`config.mk`:
```
export PLATFORM = ihp-sg13g2
export DESIGN_NAME = sn74ls197_ctl
export DESIGN_NICKNAME = d
export VERILOG_FILES = /design/src/rtl/sn74ls197_ctl.sv
export SDC_FILE = /design/constraint.sdc
export NUM_CORES = 1
export LEC_CHECK = 0
export BUFFER_PORTS_ARGS = -buffer_cell sg13g2_buf_2
export CAP_MARGIN = 20
export CORE_MARGIN = 20
export CORE_UTILIZATION = 62
export DETAILED_ROUTE_END_ITERATION = 10
export PLACE_DENSITY = 0.87
export SLEW_MARGIN = 20
export SYNTH_ARGS = -nofsm -noshare
export SYNTH_HDL_FRONTEND = slang
export SYNTH_SLANG_ARGS = --single-unit
```
`constraint.sdc`:
```
create_clock -name clk -period 3 [get_ports clk]
set_input_delay 0.75 -clock clk [delete_from_list [all_inputs] [get_ports clk]]
set_output_delay 0.75 -clock clk [all_outputs]
set_load 0.01 [all_outputs]
```
`src/rtl/sn74ls197_ctl.sv`:
```
// sn74ls197_ctl: clears, presets and steps one '197 ripple counter to a target, checking its outputs after each settle window.
module sn74ls197_ctl #(
  parameter int HALF   = 2,
  parameter int SETTLE = 3
) (
  input  logic       clk,
  input  logic       rst,
  input  logic       start,
  input  logic       abort,
  input  logic [3:0] preset,
  input  logic [3:0] target,
  output logic       busy,
  output logic       done,
  output logic       err,
  output logic [3:0] steps,
  output logic       ctr_clr_n,
  output logic       ctr_load_n,
  output logic [3:0] ctr_d,
  output logic       ctr_clk1,
  input  logic [3:0] ctr_q
);
  typedef enum logic [2:0] {IDLE, CLR, LOAD, SET, CLK_HI, CLK_LO, DN} state_t;
  state_t state, nxt;
  logic [7:0] cnt;
  logic [3:0] shadow, tgt;
  logic last_half, last_set, bad;
  assign last_half = cnt == 8'(HALF - 1);
  assign last_set  = cnt == 8'(SETTLE - 1);
  assign bad       = ctr_q != shadow;
  always_comb begin
    nxt = state;
    case (state)
      IDLE:    nxt = start ? CLR : IDLE;
      CLR:     nxt = last_half ? LOAD : CLR;
      LOAD:    nxt = last_half ? SET : LOAD;
      SET:     nxt = !last_set ? SET : (bad || shadow == tgt) ? DN : CLK_HI;
      CLK_HI:  nxt = last_half ? CLK_LO : CLK_HI;
      CLK_LO:  nxt = last_half ? SET : CLK_LO;
      default: nxt = IDLE;
    endcase
    if (abort) nxt = IDLE;
  end
  // pins are registered from the next state so they change together with it
  always_ff @(posedge clk) begin
    if (rst) begin
      state      <= IDLE;
      cnt        <= '0;
      busy       <= 1'b0;
      done       <= 1'b0;
      err        <= 1'b0;
      steps      <= '0;
      ctr_clr_n  <= 1'b0;
      ctr_load_n <= 1'b1;
      ctr_clk1   <= 1'b0;
      ctr_d      <= '0;
      shadow     <= '0;
      tgt        <= '0;
    end else begin
      state      <= nxt;
      cnt        <= (nxt != state) ? 8'd0 : cnt + 8'd1;
      busy       <= nxt != IDLE;
      done       <= nxt == DN;
      ctr_clr_n  <= nxt != CLR;
      ctr_load_n <= nxt != LOAD;
      ctr_clk1   <= nxt == CLK_HI;
      if (state == IDLE && nxt == CLR) begin
        ctr_d  <= preset;
        shadow <= preset;
        tgt    <= target;
        steps  <= '0;
        err    <= 1'b0;
      end
      if (state == CLK_HI && nxt == CLK_LO) begin
        shadow <= shadow + 4'd1;
        steps  <= steps + 4'd1;
      end
      if (state == SET && nxt == DN && bad) err <= 1'b1;
    end
  end
endmodule

```
## Word level (Yosys, flattened, before mapping)

Cells that the tools add are included.

| operators by class | value |
|---|---|
| add/sub/neg operators | 3 |
| eq/ne operators | 16 |
| muxes and demuxes | 15 |
| reduce and logical (&&, ||, !) cells | 10 |

Operators by type and width:

| kind | number |
|---|---|
| 3-bit case mux with 6 select lines | 1 |
| 4-bit two-way mux | 4 |
| 3-bit equality test, second input constant | 5 |
| 3-bit two-way mux | 3 |
| 4-bit by 1-bit adder with 4-bit output, second input constant | 2 |
| 8-bit by 1-bit adder with 8-bit output, second input constant | 1 |
| 8-bit by 1-bit equality test with 1-bit output, second input constant | 1 |
| 8-bit by 2-bit equality test with 1-bit output, second input constant | 1 |
| 3-bit by 1-bit equality test with 1-bit output, second input constant | 2 |
| 3-bit by 2-bit equality test with 1-bit output, second input constant | 2 |
| 1-bit two-way mux | 5 |
| 4-bit equality test | 1 |
| 1-bit logical AND | 4 |
| 2-bit two-way mux | 2 |
| 4-bit inequality test | 1 |
| 2-bit nonzero test | 2 |
| 3-bit logical NOT | 1 |
| 3-bit by 1-bit inequality test with 1-bit output, second input constant | 1 |
| 3-bit by 2-bit inequality test with 1-bit output, second input constant | 1 |
| 3-bit inequality test | 1 |
| 3-bit nonzero test | 1 |
| 2-bit OR reduction | 1 |
| 1-bit logical OR | 1 |

| storage, ports and cells | value |
|---|---|
| register bits | 33 |
| bits of input ports | 16 |
| output and inout port bits | 14 |
| word-level logic and storage cells | 56 |

## Logic depth before layout (Yosys ltp)

Gate-level depths: netlist of run 1.

| logic depth | value |
|---|---|
| word-level depth | 10 |
| depth in mapped cells | 8 |
| gate-level depth less buffers | 7 |

## Worst setup path after synthesis of run 1

OpenSTA, ideal clock, no wires.

| timing | value |
|---|---|
| path kind | input to register |
| start point | input abort |
| end point | register steps[3] |
| arrival time | 1.560 ns |
| data required time | 2.876 ns |
| path slack | 1.317 ns |
| stages on the path | 6 |
| buffers on the path | 1 |
| cell sequence | buf_1 -> nor3_1 -> nor2b_1 -> a21o_1 -> a22oi_1 -> nor2_1 |

| between the ends | value |
|---|---|
| longest elaborated chain between the ends | 4 |
| elaborated cells between the ends (all ways) | 7 |

RTL lines:

| what | RTL line | text |
|---|---|---|
| start, declared | 9 | `input logic abort,` |
| 3-bit two-way mux * | 41 | `if (abort) nxt = IDLE;` |
| 3-bit equality test or 3-bit by 1-bit equality test with 1-bit output (tied branches) | 73, 66 |  |
| 1-bit logical AND, on equally long branches | 73, 66 |  |
| 4-bit two-way mux or 2-bit nonzero test (tied branches) | n/a |  |
| end signal, assigned | 75 | `steps <= steps + 4'd1;` |
| end, declared | 15 | `output logic [3:0] steps,` |

Every way passes the cells marked *; elsewhere a longest branch is shown, timed or not.
A chain may end at the register's enable or synchronous reset.

## Worst setup path in the final report of run 1

| timing | value |
|---|---|
| start point | input abort |
| end point | register cnt[4] |

| between the ends | value |
|---|---|
| longest elaborated chain between the ends | 3 |

RTL lines:

| what | RTL line | text |
|---|---|---|
| 3-bit two-way mux | 41 |  |
| 3-bit inequality test | 60 | `cnt <= (nxt != state) ? 8'd0 : cnt + 8'd1;` |
| 2-bit OR reduction (no source line) | n/a |  |
| end signal, assigned | 60 |  |
| end, declared | 24 | `logic [7:0] cnt;` |

No other way between the ends.

==> Implementation_results.wiki, run 1 <==
{| class="wikitable"
! Metric !! Value
|-
| Result of the run || completed
|-
| Placer Congestion || around 0.49
|-
| Biggest fanout along the worst timing path || 8
|-
| Number of routed nets with antenna violations || 0
|-
| Fin Clk Skew || between 0.008 and 0.009 ns
|-
| Power density over the cells || about 230 mW/mm^2
|-
| Switching power share of the total || 18.3%
|-
| Worst min-delay path endpoint || ctr_d[1]
|-
| Worst rel slew slack || between 70% and 80%
|-
| Part of the power in combinational logic || 9.7%
|-
| Detail Route Metal3 WL || approximately 2600 um
|-
| Sum of negative setup slack || 0 ns
|-
| Avg Inst Size Synth || about 16 um^2
|-
| Post-synthesis instance area || between 0.003 and 0.004 mm^2
|-
| Number of buffer and inverter stages on the critical path || 2
|-
| Utilization after layout || between 70 and 80%
|-
| Cell at the root of the clock tree || buf_4
|-
| Startpoint types || primary input
|-
| Reg2Reg Capture Point || ctr_clr_n
|-
| Max-slew violations || 0
|-
| Antenna violations before repair || 0
|-
| Total of endpoints with negative setup slack in the final report || 0
|-
| Setup crit end kind || flip-flop
|-
| Count of different cell masters after synthesis || 30
|-
| TritonCTS clock tree || built
|-
| Critical Path, Cell by Cell || buf_2 > buf_1 > a21oi_1 > o21ai_1 > a221oi_1 > and3_1 > nand3b_1 > o21ai_1
|-
| Critical Path Max Stage Delay || between 0.3 and 0.4 ns
|-
| Crit path kind || in -> reg
|-
| Worst path depth || 8
|-
| Layout net count || between 300 and 400
|-
| Drt first-iter violations || around 110
|-
| Number of cells traversed by the worst hold path || 2
|-
| Actual transition at the worst max-transition pin || a little over 0.5 ns
|-
| DRT Wirelength || roughly 6300 um
|-
| Number of remaining DRC errors || 0
|-
| GR Overflow Total || 0
|-
| Clk sink count || 33
|-
| Cell repeated most along the worst path || o21ai_1
|-
| Metal2 WL || roughly 3300 um
|-
| Reg-to-reg slack, setup || between 1 and 1.5 ns
|-
| Highest layer used for signal routing || Metal4
|-
| Count of vias placed by the detailed router || roughly 1.7k
|-
| Clock network fraction of design power || approximately a quarter
|-
| Cell count after synthesis || 225
|-
| HPWL after detailed placement || between 4000 and 5000 um
|-
| Worst flop-to-flop path startpoint || cnt[2]
|-
| DR pass1 iterations || 4
|-
| Length of routed Metal4 wiring || 311 um
|-
| Height of the chip || about 120 um
|-
| Via count of the first global-routing pass || about 1.7k
|-
| First-pass GRT wire length || slightly above 10000 um
|-
| Antenna Cells || 0
|-
| Static leakage || approximately 100 nW
|-
| X dimension of the die || around 120 um
|-
| Master of the slowest instance on the critical path || a221oi_1
|-
| Cell Rows || 19
|-
| Req. time, crit path || a little over 3 ns
|-
| Maximum VDD drop || ~0.0025 V
|-
| Fmax || a little over 500 MHz
|-
| Number of failing hold endpoints at the final stage || 0
|-
| Count of pins on the block boundary || 30
|-
| Clock-pin transition on the worst setup and hold timing paths || approximately 0.040 ns
|-
| Path class of the lowest-slack min-delay path || reg -> reg
|-
| Pins over their fanout limit || 0
|-
| Startpoint of the lowest-slack hold path || ctr_d[1]
|-
| Data arrival time of the critical path || around 2.0 ns
|-
| Die Area || approximately 0.013 mm^2
|-
| Sequential share of power || 66.0%
|-
| Minimum clock period after layout || slightly below 2 ns
|-
| H-tree depth || 3
|-
| Placeable Area || 0.00538 mm^2
|-
| Final critical-path share of the clock period || around 65%
|-
| Cell-internal power || roughly 0.00077 W
|-
| Overall routing resource usage || under 10%
|-
| Final Non-Filler Cells || about 300
|-
| CTS resizes || 0
|-
| Average routed wire per standard cell || 20.9 um
|-
| Register-to-Register Path Depth || 7
|-
| Share of layout cells above drive strength 1 || a little over an eighth
|-
| Signed area change from the synthesized netlist to the final layout || 18.1%
|-
| Number of buffers inserted to repair setup after CTS || 0
|-
| Clock latency on the worst-skew pair || 0.22 ns
|-
| Setup slack after placement || between 0.8 and 0.9 ns
|-
| Final Worst Setup Slack || 1.05 ns
|-
| Clock Tree Buf Depth || 2
|-
| Sequential-to-total area share from yosys stat || between 40% and 50%
|-
| Pin count of the biggest net entering global routing || 9
|-
| Number of clock buffers inserted by TritonCTS || 9
|-
| Setup repair after global routing missed its margin || no
|-
| Hold buffers post-CTS || 0
|-
| Count of state elements after synthesis || 33
|-
| Initial cell density of the core || between 60% and 70%
|-
| Max-cap violation count || 0
|-
| Number of well-tap cells placed || 0
|-
| Placed insts || approximately 290
|-
| Reported net switching power || between 0.00015 and 0.0002 W
|-
| Kind of cell with the highest combined delay on the critical path || compound AO/OA/AOI/OAI gates
|-
| Buffers on Ports || 29
|-
| Number of warning messages in the yosys log || 1
|-
| Number of vias per cell || 5.80
|}
[kinds of logic after synthesis]
logic type | Yosys count | share of synthesized area [%]
DFF | 33 | 46.0
buffers and inverters | 19 | 4.13
AOI/OAI and AO/OA | 48 | 13.1
and+or+nand+nor | 107 | 29.2
xor gates and xnor gates | 14 | 5.78
other | 1 | 0.207
muxes | 3 | 1.55
[how the worst max path moves through the flow]
stage               start       end  slack, ns
floorplan           abort  steps[3]       1.32
global placement    abort  steps[3]       0.88
detailed placement  abort    cnt[4]       0.83
CTS                 abort    cnt[4]       1.06
global route        abort  steps[3]       0.97
finish              abort    cnt[4]       1.05
[sequential cells by signal, indices dropped and copies added, names as in the netlist]
signal,count
busy,1
ctr_clr_n,1
shadow,4
err,1
ctr_load_n,1
ctr_clk1,1
ctr_d,4
done,1
tgt,4
state,3
cnt,8
steps,4
[metal layers]
metal | vias to the layer above | GRT usage (%)
Metal1 | 923 | -
Metal3 | 61 | 9.71
Metal2 | 763 | 18.3
Metal5 | - | 0
Metal4 | 0 | 0
[tightest hold or removal path, cell delays in order, from the launching register on]
cell      delay, ns
dfrbpq_1       0.18
nand2_1        0.03
a21oi_1        0.05
[power groups by stage]
stage / registers, W / clock network (W) / logic, W
2_1_floorplan: 0.000623 / 0 / 0.0000666
6_report: 0.000618 / 0.000228 / 0.0000906
3_3_place_gp: 0.000625 / 0 / 0.0000881
4_1_cts: 0.000618 / 0.000234 / 0.0000901
3_5_place_dp: 0.000625 / 0 / 0.0000898
5_1_grt: 0.000619 / 0.000255 / 0.000101
[cell usage in the layout (no fill, tap or decap), drive strengths merged, types with 2 or more instances in the layout]
| cell | count |
|---|---|
| xor2 | 5 |
| a21oi | 25 |
| a21o | 2 |
| and4 | 2 |
| nor4 | 5 |
| nand4 | 4 |
| nand3 | 7 |
| buf | 49 |
| nand2 | 21 |
| nand2b | 13 |
| or4 | 2 |
| o21ai | 15 |
| and3 | 7 |
| tiehi | 33 |
| nor2b | 8 |
| nand3b | 12 |
| xnor2 | 9 |
| a22oi | 4 |
| dfrbpq | 33 |
| nor2 | 15 |
| a221oi | 2 |
| mux2 | 3 |
| inv | 14 |
| nor3 | 5 |
| and2 | 5 |
[cell usage after synthesis, drive strengths merged]
cell type,count,area [um^2]
nand3b,12,152
nor2b,8,76.2
nand2,21,152
and3,7,88.9
nor2,15,109
or2,1,9.07
dfrbpq,33,1620
nand2b,13,118
a21oi,25,227
and4,2,29.0
nand3,7,63.5
xor2,5,72.6
or4,2,29.0
xnor2,9,131
tiehi,1,7.26
inv,7,38.1
nand4,4,43.5
nor4,5,65.3
a21o,2,25.4
a22oi,4,43.4
buf,12,107
and2,5,45.4
mux2,3,54.4
o21ai,15,136
nor3,5,45.4
a221oi,2,29.0
[area by class of cell]
class,instances,area (um^2)
Clock buffer,9,131
Clock inverter,7,38.1
Fill cell,224,1230
Inverter,7,38.1
Multi-Input combinational cell,172,1750
Sequential cell,33,1620
Tie cell,33,240
Timing Repair Buffer,40,343
[through the flow]
| step | hold WS (ns) | total power [W] | area [um^2] |
|---|---|---|---|
| floorplan | 0.288 | 0.000690 | 3750 |
| global placement | 0.281 | 0.000713 | 3980 |
| detailed placement | 0.289 | 0.000715 | 3980 |
| CTS | 0.300 | 0.000942 | 4150 |
| global route | 0.318 | 0.000975 | 4150 |
| finish | 0.298 | 0.000937 | 4150 |
(Power assumes the default switching activity.)
==> run 2, diff against run 1 <==
--- a/config.mk
+++ b/config.mk
@@ -5,12 +5,14 @@
 export SDC_FILE = /design/constraint.sdc
 export NUM_CORES = 1
 export LEC_CHECK = 0
+export ABC_AREA = 1
 export BUFFER_PORTS_ARGS = -buffer_cell sg13g2_buf_2
 export CAP_MARGIN = 20
+export CORE_ASPECT_RATIO = 1.5
 export CORE_MARGIN = 20
-export CORE_UTILIZATION = 62
+export CORE_UTILIZATION = 51
 export DETAILED_ROUTE_END_ITERATION = 10
-export PLACE_DENSITY = 0.87
+export PLACE_DENSITY = 0.77
 export SLEW_MARGIN = 20
 export SYNTH_ARGS = -nofsm -noshare
 export SYNTH_HDL_FRONTEND = slang
==> constraint.sdc (replaced) <==
create_clock -name clk -period 1.75 [get_ports clk]
set_input_delay 0.4375 -clock clk [delete_from_list [all_inputs] [get_ports clk]]
set_output_delay 0.4375 -clock clk [all_outputs]
set_load 0.01 [all_outputs]
==> Implementation_results.wiki, run 2 <==
{| class="wikitable"
! Metric !! Value
|-
| Register cell area after layout || 0.00162 mm^2 (unchanged)
|-
| Via count of the first global-routing pass || 1498 (was 1662)
|-
| Count of pins on the block boundary || 30 (unchanged)
|-
| Worst rel slew slack || 89.8% (was 79.6%)
|-
| Avg Inst Size Synth || 14.9 um^2 (was 15.6 um^2)
|-
| Count of different cell masters after synthesis || 26 (was 30)
|-
| Multi-input gate area in the final layout || 0.00155 mm^2 (was 0.00175 mm^2)
|-
| Max-slew violations || 0 (unchanged)
|-
| Height of the chip || 140 um (was 115 um)
|-
| Commonest cells after routing, fill and taps aside || nand2_1 (40), dfrbpq_1 (33), tiehi (33) (was dfrbpq_1 (33), tiehi (33), buf_2 (29))
|-
| Path class of the lowest-slack min-delay path || reg -> reg (unchanged)
|-
| Post-synth top area share || 48.0% (was 46.0%)
|-
| Req. time, crit path || 1.85 ns (was 3.09 ns)
|-
| Cell count after synthesis || 226 (was 225)
|-
| Minimum clock period after layout || 1.54 ns
|-
| Setup repair after global routing missed its margin || no (unchanged)
|-
| Antenna violations before repair || 0 (unchanged)
|-
| Utilization after layout || 64.8% (was 77.2%)
|-
| Cell at the root of the clock tree || buf_4 (unchanged)
|-
| Total of endpoints with negative setup slack in the final report || 0 (unchanged)
|-
| Startpoint types || flip-flop (was primary input)
|-
| Max-cap violation count || 0 (unchanged)
|-
| Number of routed nets with antenna violations || 0 (unchanged)
|-
| Pin count of the biggest net entering global routing || 9 (unchanged)
|-
| X dimension of the die || 106 um (was 115 um)
|-
| Sum of negative setup slack || 0 ns (unchanged)
|-
| Max reg flops || 8 (unchanged)
|-
| GR Overflow Total || 0 (unchanged)
|-
| TritonCTS clock tree || built (unchanged)
|-
| DRT Wirelength || 5780 um (was 6280 um)
|-
| Most frequent cell after synthesis || nand2_1 (was dfrbpq_1)
|-
| Reg-to-reg slack, setup || 0.21 ns (was 1.31 ns)
|-
| Drt first-iter violations || 55 (was 112)
|-
| Metal2 WL || 3790 um (was 3320 um)
|-
| Setup crit end kind || flip-flop (unchanged)
|-
| Result of the run || completed (unchanged)
|-
| Final Worst Setup Slack || 0.214 ns (was 1.05 ns)
|-
| Fmax || roughly 650 MHz
|-
| Count of vias placed by the detailed router || 1543 (was 1747)
|-
| Power consumption || 0.00164 W (was 0.000937 W)
|-
| Clock latency on the worst-skew pair || 0.22 ns (about the same)
|-
| Most used flip-flop cell after synthesis || dfrbpq_1 (unchanged)
|-
| Number of buffers inserted to repair setup after CTS || 0 (unchanged)
|-
| Post-synthesis instance area || 0.00337 mm^2 (was 0.00351 mm^2)
|-
| Startpoint of the lowest-slack hold path || tgt[1] (was ctr_d[1])
|-
| Clock-pin transition on the worst setup and hold timing paths || 0.04 ns (about the same)
|-
| Final critical-path share of the clock period || 87.8%
|-
| Number of vias per cell || 5.06 (was 5.80)
|-
| Actual transition at the worst max-transition pin || 0.256 ns (was 0.510 ns)
|-
| CTS resizes || 0 (unchanged)
|-
| Average routed wire per standard cell || 19.0 um (was 20.9 um)
|-
| Length of routed Metal4 wiring || 187 um (was 311 um)
|-
| Top post-synthesis cells by count || nand2_1 (40), dfrbpq_1 (33), a21oi_1 (24) (was dfrbpq_1 (33), a21oi_1 (25), nand2_1 (21))
|-
| Number of failing hold endpoints at the final stage || 0 (unchanged)
|-
| Clk sink count || 33 (unchanged)
|-
| DR pass1 iterations || 4 (unchanged)
|-
| Maximum VDD drop || 0.0100 V (was 0.00254 V)
|-
| HPWL after detailed placement || 4570 um (was 4890 um)
|-
| Pins over their fanout limit || 0 (unchanged)
|-
| Signed area change from the synthesized netlist to the final layout || 19.4% (was 18.1%)
|-
| Reg with most FFs || cnt (unchanged)
|-
| Antenna Cells || 0 (unchanged)
|-
| Worst flop-to-flop path startpoint || state[2] (was cnt[2])
|-
| Highest layer used for signal routing || Metal4 (unchanged)
|-
| Clock Tree Buf Depth || 2 (unchanged)
|-
| H-tree depth || 3 (unchanged)
|-
| Largest area contributor in the netlist || dfrbpq_1 (unchanged)
|-
| Placeable Area || 0.00621 mm^2 (was 0.00538 mm^2)
|-
| Leading cell type in the layout, fill and taps excluded || nand2_1
|-
| Filler Cell Count || 337 (was 224)
|-
| Die Area || 0.0148 mm^2 (was 0.0133 mm^2)
|-
| Worst min-delay path endpoint || tgt[1] (was ctr_d[1])
|-
| Reg2Reg Capture Point || shadow[0] (was ctr_clr_n)
|-
| Number of cells traversed by the worst hold path || 2 (unchanged)
|-
| Number of well-tap cells placed || 0 (unchanged)
|-
| Cell Rows || 25 (was 19)
|-
| Data arrival time of the critical path || 1.64 ns (was 2.04 ns)
|-
| Detail Route Metal3 WL || 1810 um (was 2650 um)
|-
| Placer Congestion || 0.479 (was 0.491)
|-
| Hold buffers post-CTS || 0 (unchanged)
|-
| Layout net count || 316 (was 312)
|-
| Sequential-to-total area share from yosys stat || 48.0% (was 46.0%)
|-
| Overall routing resource usage || 5.93% (was 6.72%)
|-
| Crit path kind || reg -> reg (was in -> reg)
|-
| Share of layout cells above drive strength 1 || 20.3% (was 13.3%)
|-
| Fin Clk Skew || 0.00484 ns (was 0.00821 ns)
|-
| Number of remaining DRC errors || 0 (unchanged)
|-
| Initial cell density of the core || 54.2% (was 65.4%)
|-
| Biggest fanout along the worst timing path || 6 (was 8)
|-
| Static leakage || 152 nW (was 99.6 nW)
|-
| Power density over the cells || 407 mW/mm^2 (was 226 mW/mm^2)
|-
| First-pass GRT wire length || 9140 um (was 10100 um)
|-
| Register-to-Register Path Depth || 12 (was 7)
|-
| Number of warning messages in the yosys log || 1 (unchanged)
|-
| Ranking of synthesized cells by area || dfrbpq_1 (48%), nand2_1 (8.6%), a21oi_1 (6.5%), nand3_1 (4.8%), xnor2_1 (4.3%) (was dfrbpq_1 (46%), a21oi_1 (6.5%), nand2_1 (4.3%), nand3b_1 (4.3%), o21ai_1 (3.9%))
|-
| Number of clock buffers inserted by TritonCTS || 9 (unchanged)
|-
| Setup slack after placement || 0.0950 ns (was 0.833 ns)
|-
| Count of state elements after synthesis || 33 (unchanged)
|-
| Buffers on Ports || 29 (unchanged)
|}
run 2: cell count changes in the layout (fill, tap and decap cells not counted), moves of 6 or more:
cell,previous run,this run
nand3_1,7,18
nand3b_1,12,0
inv_1,14,20
nand2b_1,13,5
and3_1,7,1
inv_2,0,6
nor2_2,0,7
nand2_1,21,40
o21ai_1,15,8
run 2: layer usage:
layer   vias to the layer above  track usage (%)
Metal1                      873                -
Metal2                      636             17.5
Metal3                       34             7.32
Metal4                        0           0.0969
Metal5                        -                0
run 2: critical path: stages, from the launching register on:
cell and delay [ns]:
dfrbpq_1 0.26, inv_1 0.09, nor3_1 0.22, a21oi_1 0.08, nand2_1 0.05, nand2_1 0.05, nand2_1 0.04, nand2_1 0.09
nor3_1 0.22, nand3_1 0.15, nand2_1 0.06, nor2b_1 0.04, nor2b_1 0.05
run 2: how the worst max path moves through the flow:
stage	from	end	slack, ns	cells past startpoint
2_1_floorplan	ctr_q[1]	shadow[2]	0.29	11
3_3_place_gp	ctr_q[1]	tgt[3]	0.13	12
3_5_place_dp	ctr_q[0]	tgt[0]	0.09	12
4_1_cts	cnt[3]	cnt[7]	0.23	12
5_1_grt	cnt[3]	cnt[3]	0.04	12
6_report	state[2]	shadow[0]	0.21	12
run 2: cells by family (layout without fill, tap and decap cells):
family / after synthesis / after routing / synth area share, %
AND/OR/NAND/NOR: 116 / 116 / 29.5
AO/OA/AOI/OAI: 33 / 33 / 9.05
flip-flops: 33 / 33 / 48.0
buffers and inverters: 26 / 73 / 5.92
XOR/XNOR: 17 / 17 / 7.32
other: 1 / 33 / 0.215
run 2: report_power, final:
part           total, W  switching (W)  internal [W]
sequential      0.00108      0.0000221       0.00106
clock          0.000392       0.000191      0.000200
combinational  0.000164      0.0000926     0.0000709
total           0.00164       0.000306       0.00133
run 2: stage by stage:
| stage | std cells | hold WS [ns] | area (um^2) |
|---|---|---|---|
| 3_3_place_gp | 289 | 0.286 | 3860 |
| 4_1_cts | 305 | 0.306 | 4020 |
| 6_report | 305 | 0.303 | 4020 |
| 5_1_grt | 305 | 0.320 | 4020 |
| 3_5_place_dp | 289 | 0.295 | 3860 |
| 2_1_floorplan | 258 | 0.272 | 3600 |
run 2: final cells by class:
class	count	area share (%)
flip-flops and latches	33	40.2
multi-input cells	166	38.4
repair buffers	38	8.43
tie cells	33	5.95
clock buffers	9	3.25
inverters	19	2.84
clock inverters	7	0.947
==> run 3, diff against run 2 <==
--- a/config.mk
+++ b/config.mk
@@ -5,14 +5,14 @@
 export SDC_FILE = /design/constraint.sdc
 export NUM_CORES = 1
 export LEC_CHECK = 0
-export ABC_AREA = 1
 export BUFFER_PORTS_ARGS = -buffer_cell sg13g2_buf_2
 export CAP_MARGIN = 20
 export CORE_ASPECT_RATIO = 1.5
 export CORE_MARGIN = 20
-export CORE_UTILIZATION = 51
+export CORE_UTILIZATION = 50
 export DETAILED_ROUTE_END_ITERATION = 10
-export PLACE_DENSITY = 0.77
+export PLACE_DENSITY = 0.75
+export REMOVE_ABC_BUFFERS = 1
 export SLEW_MARGIN = 20
 export SYNTH_ARGS = -nofsm -noshare
 export SYNTH_HDL_FRONTEND = slang
==> Implementation_results.wiki, run 3 (synthesis results as in run 1) <==
{| class="wikitable"
! Metric !! Value
|-
| HPWL after detailed placement || 5290 um (was 4570 um)
|-
| First-pass GRT wire length || 10500 um (was 9140 um)
|-
| Register-to-Register Path Depth || 7 (was 12)
|-
| Most used routing layer || Metal2 (unchanged)
|-
| Path class of the lowest-slack min-delay path || reg -> reg (unchanged)
|-
| Metal3 track utilization from global routing || 7.82% (was 7.32%)
|-
| Hold slack || 0.291 ns (was 0.303 ns)
|-
| Worst rel slew slack || 81.9% (was 89.8%)
|-
| Average routed wire per standard cell || 21.6 um (was 19.0 um)
|-
| Result of the run || completed (unchanged)
|-
| Drt first-iter violations || 107 (was 55)
|-
| Final critical-path share of the clock period || 88.1% (was 87.8%)
|-
| Antenna Cells || 0 (unchanged)
|-
| Metal4 capacity usage during global routing || 0.130% (was 0.0969%)
|-
| Pin count of the biggest net entering global routing || 9 (unchanged)
|-
| Req. time, crit path || 1.84 ns (was 1.85 ns)
|-
| Layout net count || 317 (was 316)
|-
| Cell-internal power || 0.00132 W (was 0.00133 W)
|-
| Reg2Reg Capture Point || cnt[3] (was shadow[0])
|-
| Minimum clock period after layout || 1.54 ns (about the same)
|-
| Master of the slowest instance on the critical path || a221oi_1 (was dfrbpq_1)
|-
| H-tree depth || 3 (unchanged)
|-
| Max reg flops || 8 (unchanged)
|-
| Register cell area after layout || 0.00162 mm^2 (unchanged)
|-
| Pins over their fanout limit || 0 (unchanged)
|-
| Reg with most FFs || cnt (unchanged)
|-
| Part of the power in combinational logic || 9.8% (was 10.0%)
|-
| Share of layout cells above drive strength 1 || 13.1% (was 20.3%)
|-
| Buffers on Ports || 29 (unchanged)
|-
| Placed insts || 290 (was 289)
|-
| Number of remaining DRC errors || 0 (unchanged)
|-
| Worst min-delay path endpoint || err (was tgt[1])
|-
| Actual transition at the worst max-transition pin || 0.455 ns (was 0.256 ns)
|-
| Overall routing resource usage || 6.36% (was 5.93%)
|-
| Cell at the root of the clock tree || buf_4 (unchanged)
|-
| Die Area || 0.0155 mm^2 (was 0.0148 mm^2)
|-
| DRT Wirelength || 6610 um (was 5780 um)
|-
| Cell Rows || 26 (was 25)
|-
| Total of endpoints with negative setup slack in the final report || 0 (unchanged)
|-
| Count of pins on the block boundary || 30 (unchanged)
|-
| Max-cap violation count || 0 (unchanged)
|-
| Reported net switching power || 0.000287 W (was 0.000306 W)
|-
| Data arrival time of the critical path || 1.63 ns (was 1.64 ns)
|-
| Setup slack after placement || 0.194 ns (was 0.0950 ns)
|-
| Number of routed nets with antenna violations || 0 (unchanged)
|-
| GRT Metal2 Usage || 19.4% (was 17.5%)
|-
| Clk sink count || 33 (unchanged)
|-
| Number of well-tap cells placed || 0 (unchanged)
|-
| Critical Path, Cell by Cell || buf_1 > nor2b_1 > and2_1 > a221oi_1 > and3_1 > nand3b_1 > o21ai_1 (was inv_1 > nor3_1 > a21oi_1 > nand2_1 > nand2_1 > nand2_1 > nand2_1 > nor3_1 > nand3_1 > nand2_1 > nor2b_1 > nor2b_1)
|-
| Startpoint of the lowest-slack hold path || err (was tgt[1])
|-
| Height of the chip || 143 um (was 140 um)
|-
| Setup repair after global routing missed its margin || no (unchanged)
|-
| Startpoint types || flip-flop (unchanged)
|-
| Clock latency on the worst-skew pair || 0.23 ns (was 0.22 ns)
|-
| Worst flop-to-flop path startpoint || cnt[0] (was state[2])
|-
| Clock network fraction of design power || 24.0% (was 23.9%)
|-
| Static leakage || 168 nW (was 152 nW)
|-
| Placer Congestion || 0.513 (was 0.479)
|-
| Sum of negative setup slack || 0 ns (unchanged)
|-
| Fmax || 649 MHz (was 651 MHz)
|-
| Antenna violations before repair || 0 (unchanged)
|-
| Placeable Area || 0.00670 mm^2 (was 0.00621 mm^2)
|-
| Commonest cells after routing, fill and taps aside || dfrbpq_1 (33), tiehi (33), buf_2 (29) (was nand2_1 (40), dfrbpq_1 (33), tiehi (33))
|-
| CTS resizes || 0 (unchanged)
|-
| Maximum VDD drop || 0.00315 V (was 0.0100 V)
|-
| Via count of the first global-routing pass || 1676 (was 1498)
|-
| Final Non-Filler Cells || 306 (was 305)
|-
| GR Overflow Total || 0 (unchanged)
|-
| X dimension of the die || 108 um (was 106 um)
|-
| Hold buffers post-CTS || 0 (unchanged)
|-
| Critical Path Max Stage Delay || 0.39 ns (was 0.26 ns)
|-
| Sequential share of power || 66.2% (was 66.1%)
|-
| Biggest fanout along the worst timing path || 8 (was 6)
|-
| Final Worst Setup Slack || 0.209 ns (was 0.214 ns)
|-
| Number of clock buffers inserted by TritonCTS || 9 (unchanged)
|-
| Number of cells traversed by the worst hold path || 2 (unchanged)
|-
| Count of vias placed by the detailed router || 1729 (was 1543)
|-
| Number of buffers inserted to repair setup after CTS || 0 (unchanged)
|-
| Max-slew violations || 0 (unchanged)
|-
| Signed area change from the synthesized netlist to the final layout || 19.2% (was 19.4%)
|-
| Number of failing hold endpoints at the final stage || 0 (unchanged)
|-
| Crit path kind || reg -> reg (unchanged)
|-
| Power density over the cells || 383 mW/mm^2 (was 407 mW/mm^2)
|-
| Reg-to-reg slack, setup || 0.21 ns (about the same)
|-
| DR pass1 iterations || 4 (unchanged)
|-
| Multi-input gate area in the final layout || 0.00175 mm^2 (was 0.00155 mm^2)
|-
| Switching power share of the total || 17.9% (was 18.7%)
|-
| Clock-pin transition on the worst setup and hold timing paths || 0.05 ns (was 0.04 ns)
|-
| TritonCTS clock tree || built (unchanged)
|-
| Initial cell density of the core || 52.5% (was 54.2%)
|-
| Fin Clk Skew || 0.0113 ns (was 0.00484 ns)
|-
| Number of vias per cell || 5.65 (was 5.06)
|-
| Clock Tree Buf Depth || 2 (unchanged)
|-
| Filler Cell Count || 386 (was 337)
|-
| Setup crit end kind || flip-flop (unchanged)
|}
==> run 3: cell types whose count changed in the layout (fill, tap and decap cells not counted), moves of 6 or more <==
| cell | previous run | this run |
|---|---|---|
| nand3_1 | 18 | 7 |
| buf_1 | 6 | 16 |
| inv_2 | 6 | 0 |
| o21ai_1 | 8 | 15 |
| nand2b_1 | 5 | 13 |
| nand2_1 | 40 | 21 |
| inv_1 | 20 | 14 |
| nand3b_1 | 0 | 12 |
| nor2_2 | 7 | 0 |
| and3_1 | 1 | 7 |
==> run 3: through the flow <==
stage	util [%]	cell area, um^2	total power (W)
detailed placement	60.0	4020	0.00123
finish	62.5	4190	0.00160
floorplan	-	3640	0.00117
CTS	62.5	4190	0.00162
global route	62.5	4190	0.00167
global placement	60.0	4020	0.00122
==> run 3: final cells by class <==
class | count | area share, %
clock buffers | 9 | 3.12
clock inverters | 7 | 0.910
inverters | 7 | 0.910
multi-input cells | 172 | 41.7
flip-flops and latches | 33 | 38.6
tie cells | 33 | 5.72
repair buffers | 45 | 9.06
==> run 3: how the worst max path moves through the flow <==
stage                     startpoint       end  slack, ns  depth (start not counted)
after global routing          cnt[0]    cnt[3]        0.1                          7
after global placement         abort    cnt[3]       0.23                          7
after detailed placement       abort    cnt[3]       0.19                          7
final                         cnt[0]    cnt[3]       0.21                          7
after CTS                     cnt[0]    cnt[3]       0.22                          7
after floorplan                start  steps[3]      0.002                          6
==> run 3: power by group through the flow <==
stage               registers, W  clock network (W)  logic [W]
detailed placement       0.00107                  0   0.000155
global route             0.00106           0.000433   0.000173
floorplan                0.00107                  0  0.0000929
finish                   0.00106           0.000385   0.000157
global placement         0.00107                  0   0.000152
CTS                      0.00106           0.000399   0.000155
==> run 3: critical path: cells and delay by family (launching register included) <==
family	cells	cell delay [ns]
simple gates	4	0.55
compound gates	2	0.45
flops	1	0.23
buf+inv	1	0.17
==> run 3: metal layers <==
metal	vias up	share of wire, %	wire (um)
Metal1	935	-	-
Metal2	751	61	4040
Metal3	43	35	2310
Metal4	0	3.8	251
Metal5	-	0	0
